### config.mk
export PLATFORM = asap7
export DESIGN_NAME = mac_seq_ctrl_flat
export DESIGN_NICKNAME = d
export VERILOG_FILES = /design/src/rtl/mac_seq_ctrl_if.sv /design/src/rtl/mac_seq_ctrl.sv /design/src/flat_wrapper.sv
export SDC_FILE = /design/constraint.sdc
export NUM_CORES = 1
export LEC_CHECK = 0
export BUFFER_PORTS_ARGS = -buffer_cell BUFx2_ASAP7_75t_R
export CORE_UTILIZATION = 60
export CORNER = TC
export DETAILED_ROUTE_END_ITERATION = 6
export GPL_TIMING_DRIVEN = 0
export PLACE_DENSITY = 0.87
export SLEW_MARGIN = 15
export SYNTH_ARGS = -nofsm -noshare
export SYNTH_HDL_FRONTEND = slang
export SYNTH_SLANG_ARGS = --single-unit
### constraint.sdc
# times in ps, capacitances in fF
create_clock -name clk -period 820 [get_ports clk]
set_input_delay 41 -clock clk [delete_from_list [all_inputs] [get_ports clk]]
set_output_delay 41 -clock clk [all_outputs]
set_load 5 [all_outputs]
### src/rtl/mac_seq_ctrl_if.sv
// Handshake and RAM/MAC control bundle between the batch sequencer and its datapath.
interface mac_seq_ctrl_if;
  localparam int unsigned NV_W  = 4;
  localparam int unsigned CNT_W = 11;
  localparam int unsigned IDX_W = 6;
  localparam int unsigned SEL_W = 2;

  logic             start;
  logic [NV_W-1:0]  num_vec;
  logic             busy;
  logic             done;
  logic             err;
  logic [CNT_W-1:0] clock_count;
  logic [IDX_W-1:0] idx_a;
  logic [IDX_W-1:0] idx_b;
  logic             mac_en;
  logic             macc_clear;
  logic             we_c;
  logic [IDX_W-1:0] idx_c1;
  logic [IDX_W-1:0] idx_c2;
  logic [SEL_W-1:0] sel_c;

  modport master (
    output start, num_vec,
    input  busy, done, err, clock_count, idx_a, idx_b, mac_en, macc_clear,
           we_c, idx_c1, idx_c2, sel_c
  );

  modport slave (
    input  start, num_vec,
    output busy, done, err, clock_count, idx_a, idx_b, mac_en, macc_clear,
           we_c, idx_c1, idx_c2, sel_c
  );
endinterface

### src/rtl/mac_seq_ctrl.sv
// Batch sequencer for an 8-lane MAC: per vector, 8 issue cycles, 1 drain cycle, 4 result-write cycles.
module mac_seq_ctrl (
  input  logic           clk,
  input  logic           reset,
  mac_seq_ctrl_if.slave  bus
);
  localparam int unsigned NV_W  = 4;
  localparam int unsigned CNT_W = 11;
  localparam int unsigned IDX_W = 6;
  localparam int unsigned K_W   = 3;
  localparam int unsigned J_W   = 2;
  localparam int unsigned MAX_V = 8;

  typedef enum logic [2:0] {IDLE, ISSUE, DRAIN, WRITE, DONE} state_t;

  state_t           state_q, state_n;
  logic [K_W-1:0]   k_q, k_n;
  logic [J_W-1:0]   j_q, j_n;
  logic [K_W-1:0]   vec_q, vec_n;
  logic [NV_W-1:0]  nvec_q, nvec_n;
  logic [CNT_W-1:0] cnt_q, cnt_n;

  logic             busy_q, busy_n;
  logic             done_q, done_n;
  logic             err_q, err_n;
  logic             mac_en_q, mac_en_n;
  logic             clr_q, clr_n;
  logic             we_q, we_n;
  logic [IDX_W-1:0] idx_a_q, idx_a_n;
  logic [IDX_W-1:0] idx_b_q, idx_b_n;
  logic [IDX_W-1:0] idx_c1_q, idx_c1_n;
  logic [IDX_W-1:0] idx_c2_q, idx_c2_n;
  logic [J_W-1:0]   sel_q, sel_n;

  // State and registered outputs; outputs are computed from the next state so they line up with it.
  always_ff @(posedge clk) begin
    if (reset) begin
      state_q  <= IDLE;
      k_q      <= '0;
      j_q      <= '0;
      vec_q    <= '0;
      nvec_q   <= '0;
      cnt_q    <= '0;
      busy_q   <= 1'b0;
      done_q   <= 1'b0;
      err_q    <= 1'b0;
      mac_en_q <= 1'b0;
      clr_q    <= 1'b0;
      we_q     <= 1'b0;
      idx_a_q  <= '0;
      idx_b_q  <= '0;
      idx_c1_q <= '0;
      idx_c2_q <= '0;
      sel_q    <= '0;
    end else begin
      state_q  <= state_n;
      k_q      <= k_n;
      j_q      <= j_n;
      vec_q    <= vec_n;
      nvec_q   <= nvec_n;
      cnt_q    <= cnt_n;
      busy_q   <= busy_n;
      done_q   <= done_n;
      err_q    <= err_n;
      mac_en_q <= mac_en_n;
      clr_q    <= clr_n;
      we_q     <= we_n;
      idx_a_q  <= idx_a_n;
      idx_b_q  <= idx_b_n;
      idx_c1_q <= idx_c1_n;
      idx_c2_q <= idx_c2_n;
      sel_q    <= sel_n;
    end
  end

  always_comb begin
    state_n  = state_q;
    k_n      = k_q;
    j_n      = j_q;
    vec_n    = vec_q;
    nvec_n   = nvec_q;
    cnt_n    = cnt_q;
    err_n    = 1'b0;
    idx_a_n  = idx_a_q;
    idx_b_n  = idx_b_q;
    idx_c1_n = idx_c1_q;
    idx_c2_n = idx_c2_q;
    sel_n    = sel_q;

    unique case (state_q)
      IDLE: begin
        if (bus.start) begin
          if ((bus.num_vec != '0) && (bus.num_vec <= NV_W'(MAX_V))) begin
            state_n = ISSUE;
            nvec_n  = bus.num_vec;
            vec_n   = '0;
            k_n     = '0;
            cnt_n   = CNT_W'(1);
          end else begin
            err_n = 1'b1;
          end
        end
      end
      ISSUE: begin
        cnt_n = cnt_q + CNT_W'(1);
        if (k_q == K_W'(7)) begin
          state_n = DRAIN;
        end else begin
          k_n = k_q + K_W'(1);
        end
      end
      DRAIN: begin
        cnt_n   = cnt_q + CNT_W'(1);
        state_n = WRITE;
        j_n     = '0;
      end
      WRITE: begin
        cnt_n = cnt_q + CNT_W'(1);
        if (j_q == J_W'(3)) begin
          if (NV_W'(vec_q) < (nvec_q - NV_W'(1))) begin
            state_n = ISSUE;
            vec_n   = vec_q + K_W'(1);
            k_n     = '0;
          end else begin
            state_n = DONE;
          end
        end else begin
          j_n = j_q + J_W'(1);
        end
      end
      DONE: begin
        state_n = IDLE;
      end
      default: begin
        state_n = IDLE;
      end
    endcase

    busy_n   = (state_n != IDLE);
    done_n   = (state_n == DONE);
    we_n     = (state_n == WRITE);
    // Operand data trails the address by one cycle, so the MAC lags issue by one cycle.
    mac_en_n = ((state_n == ISSUE) && (k_n != '0)) || (state_n == DRAIN);
    clr_n    = (state_n == ISSUE) && (k_n == K_W'(1));

    if (state_n == ISSUE) begin
      idx_a_n = {k_n, 3'b000};
      idx_b_n = {vec_n, k_n};
    end
    if (state_n == WRITE) begin
      sel_n    = j_n;
      idx_c1_n = {vec_n, j_n, 1'b0};
      idx_c2_n = {vec_n, j_n, 1'b1};
    end
  end

  assign bus.busy        = busy_q;
  assign bus.done        = done_q;
  assign bus.err         = err_q;
  assign bus.clock_count = cnt_q;
  assign bus.idx_a       = idx_a_q;
  assign bus.idx_b       = idx_b_q;
  assign bus.mac_en      = mac_en_q;
  assign bus.macc_clear  = clr_q;
  assign bus.we_c        = we_q;
  assign bus.idx_c1      = idx_c1_q;
  assign bus.idx_c2      = idx_c2_q;
  assign bus.sel_c       = sel_q;
endmodule

### src/flat_wrapper.sv
// flat-port wrapper written by rule: the top's interface ports become plain ports
module mac_seq_ctrl_flat 
  (clk, reset, bus_start, bus_num_vec, bus_busy, bus_done, bus_err, bus_clock_count, bus_idx_a, bus_idx_b, bus_mac_en, bus_macc_clear, bus_we_c, bus_idx_c1, bus_idx_c2, bus_sel_c);
  mac_seq_ctrl_if bus_i ();
  input  logic clk;
  input  logic reset;
  input wire logic [$bits(bus_i.start)-1:0] bus_start;
  input wire logic [$bits(bus_i.num_vec)-1:0] bus_num_vec;
  output wire logic [$bits(bus_i.busy)-1:0] bus_busy;
  output wire logic [$bits(bus_i.done)-1:0] bus_done;
  output wire logic [$bits(bus_i.err)-1:0] bus_err;
  output wire logic [$bits(bus_i.clock_count)-1:0] bus_clock_count;
  output wire logic [$bits(bus_i.idx_a)-1:0] bus_idx_a;
  output wire logic [$bits(bus_i.idx_b)-1:0] bus_idx_b;
  output wire logic [$bits(bus_i.mac_en)-1:0] bus_mac_en;
  output wire logic [$bits(bus_i.macc_clear)-1:0] bus_macc_clear;
  output wire logic [$bits(bus_i.we_c)-1:0] bus_we_c;
  output wire logic [$bits(bus_i.idx_c1)-1:0] bus_idx_c1;
  output wire logic [$bits(bus_i.idx_c2)-1:0] bus_idx_c2;
  output wire logic [$bits(bus_i.sel_c)-1:0] bus_sel_c;
  assign bus_i.start = bus_start;
  assign bus_i.num_vec = bus_num_vec;
  assign bus_busy = bus_i.busy;
  assign bus_done = bus_i.done;
  assign bus_err = bus_i.err;
  assign bus_clock_count = bus_i.clock_count;
  assign bus_idx_a = bus_i.idx_a;
  assign bus_idx_b = bus_i.idx_b;
  assign bus_mac_en = bus_i.mac_en;
  assign bus_macc_clear = bus_i.macc_clear;
  assign bus_we_c = bus_i.we_c;
  assign bus_idx_c1 = bus_i.idx_c1;
  assign bus_idx_c2 = bus_i.idx_c2;
  assign bus_sel_c = bus_i.sel_c;
  mac_seq_ctrl u_core (.clk(clk), .reset(reset), .bus(bus_i));
endmodule
==> results.txt <==
Clk pin slew, worst setup/hold paths: 41 ps
Buffers on Ports: 45
# rows: 26
Max Cap Viol: 0
Synth Instances: 264
post-synthesis cell area: 31.9 um^2
Mean Syn Cell Area: 0.121 um^2
die height: 9.30 um
Min-Delay Path Class: primary input to flop
hold_ws: 13.0 ps
first-pass GRT wire length: 933 um
GRT Util Overall: 0.0836
Final Max Slew Viols: 0
First DRT Iteration DRCs: 27
Top delay family on crit path: compound AO/OA/AOI/OAI gates
Arr. time, crit path: 373 ps
RSZ-0062 raised after global routing: no
wire per inst: 1.51 um
VDD IR max: 1.04 mV
Clock Latency Late Sink: 56 ps
Max H-tree Level: 2
crit path kind: flop to flop
Die ar.: 86.4 um^2
Detail Placement HPWL: 437 um
core area: 50.8 um^2
drt pass-1 iters: 2
Resize count post-CTS: 0
Ys Warns: 1
largest net degree at the start of global routing: 14
Final Routed Wirelength: 564 um
fmax: 3.01 GHz
routability cong.: 0.506
sequential element share of the synthesized area: 0.393
GR Overflow Total: 0
Crit path required time: 861 ps
clk root buf: BUFx2
post-route ant nets: 0
n_diodes: 0
Final #Nets: 327
crit path time final: 332 ps
Crit-path slowest cell: DFFHQNx1
CTS Hold Bufs: 1
M4 wire len: 43 um
share of cells above drive strength 1: 0.371
final hold vios: 0
Layout area overhead: 19.0%
Sink Count: 43
# IOs: 50
post-CTS setup buffer count: 0
Tightest Pin Transition: 126 ps
initial core utilization: 0.629
leakage: 0.0370 uW
DRC: 0
detailed-route via count: 2362
crit-path max FO: 10
clk buf depth: 2
slowest stage delay, CP: 73 ps
vias in the first global route: 2143
TNS Setup: 0 ps
PwrDens: 3540 nW/um^2
max_slew headroom: 0.607
CP cell instances: OR2x2, OA211x2, OA21x2, OA31x2, AOI211x1, NOR2x1, AOI221x1
fin crit share: 0.405
worst clock skew: 5.85 ps
vias per cell: 6.33
Worst setup EP type: flop
Worst Path Buf+Inv: 0
chip width: 9.30 um
WL M3: 288 um
final-report setup violation count: 0
wl on M2: 202 um
crit start category: flop
Synth Register Bits: 43
status: finished, final reports clean
CTS tree: built
Yosys cell types: 31
total CTS buffers: 5
==> stage by stage <==
| step | instances | cell area [um^2] | utilization | setup WS (ps) | power (uW) |
|---|---|---|---|---|---|
| finish | 373 | 38.0 | 0.749 | 488 | 134 |
| global route | 373 | 38.0 | 0.749 | 478 | 138 |
| CTS | 373 | 38.0 | 0.749 | 490 | 135 |
| detailed placement | 364 | 36.9 | 0.726 | 494 | 92.1 |
| global placement | 364 | 36.9 | 0.726 | 496 | 91.8 |
| floorplan | 267 | 32.1 | - | 512 | 87.7 |
==> cells in the mapped netlist (all sizes together) <==
library cell / n / area (um^2)
AND2: 11 / 1.02
AND3: 21 / 1.84
AND4: 3 / 0.306
AO21: 22 / 1.92
AO211: 1 / 0.233
AO221: 2 / 0.292
AO31: 1 / 0.233
AO32: 1 / 0.117
AOI21: 3 / 0.350
AOI211: 2 / 0.350
AOI221: 2 / 0.408
BUF: 22 / 1.78
DFFHQN: 43 / 12.5
INV: 45 / 2.01
NAND2: 17 / 1.49
NOR2: 16 / 1.40
OA21: 10 / 1.02
OA211: 11 / 1.28
OA31: 2 / 0.437
OAI21: 5 / 0.583
OR2: 4 / 0.350
OR3: 14 / 1.22
OR4: 1 / 0.102
OR5: 1 / 0.117
TIELO: 1 / 0.0437
XNOR2: 3 / 0.496
==> flip-flops by register name (all words and copies together), names as in the netlist, 2 cells and up <==
register	flops
u_core.bus.clock_count	11
u_core.bus.idx_b	6
u_core.bus.idx_c2	5
u_core.j_q	2
u_core.k_q	3
u_core.nvec_q	4
u_core.state_q	3
u_core.vec_q	3
==> final timing paths <==
path	from	to	slack, ps	cells after the start
worst max-delay path	u_core.vec_q[0]$_SDFF_PP0_	u_core.bus.idx_b[1]$_SDFFE_PP0P_	488	7
worst min-delay path	reset	u_core.bus.we_c$_SDFF_PP0_	13	3
worst max register to register	u_core.vec_q[0]$_SDFF_PP0_	u_core.bus.idx_b[1]$_SDFFE_PP0P_	488	7
worst min register to register	u_core.bus.idx_b[0]$_SDFFE_PP0P_	u_core.bus.idx_b[0]$_SDFFE_PP0P_	59	1
==> worst register-to-register path, stage by stage (launching register included) <==
cell and delay (ps):
DFFHQNx1 73, OR2x2 34, OA211x2 40, OA21x2 22, OA31x2 32, AOI211x1 64
NOR2x1 33, AOI221x1 20
==> area by class of cell <==
type / instances / area (um^2)
sequential: 43 / 12.5
buffer: 22 / 1.78
fill: 303 / 12.8
timing repair buffer: 46 / 3.35
inverter: 45 / 2.01
tap: 52 / 1.52
clock buffer: 8 / 1.08
tie: 4 / 0.175
multi-input combinational: 153 / 15.6
==> layout by cell type, fill, tap and decap left out <==
cell and n:
OA211x2 11, AO211x2 1, AND2x4 1, AOI21x1 3, AND2x2 10, AO32x1 1, BUFx6f 2, BUFx10 1
XNOR2x2 2, AOI221x1 2, INVx1 44, BUFx2 70, OA31x2 2, OR4x1 1, AO221x1 2, AND3x1 21
OR2x2 4, TIELOx1 4, INVx4 1, AO21x1 22, BUFx24 1, OAI21x1 5, NOR2x1 16, AND4x1 3
XNOR2x1 1, BUFx3 2, AOI211x1 2, OR3x1 14, NAND2x1 17, OR5x1 1, OA21x2 10, AO31x2 1
DFFHQNx1 43
==> per-layer routing <==
metal,vias to the layer above,GRT usage,share of wire
M1,964,-,-
M2,1218,0.170,0.36
M3,142,0.175,0.51
M4,38,0.0258,0.076
M5,0,0.0338,0.051
M6,0,0,0
M7,-,0,0
==> where the power goes <==
part	switching, uW	leakage [uW]	internal (uW)	total, uW
logic	13.7	0.0261	9.56	23.3
registers	1.71	0.00949	64.4	66.1
clock network	20.6	0.00143	24.5	45.1
==> cells by family (layout without fill, tap and decap cells) <==
family | count (synthesis) | count (layout) | synth area share
and+or+nand+nor | 88 | 88 | 0.246
buffers and inverters | 67 | 121 | 0.119
AOI/OAI and AO/OA | 62 | 62 | 0.226
DFF | 43 | 43 | 0.393
xor gates and xnor gates | 3 | 3 | 0.0155
other | 1 | 4 | 0.00137
Note: power is estimated with default switching activity, not from simulation.
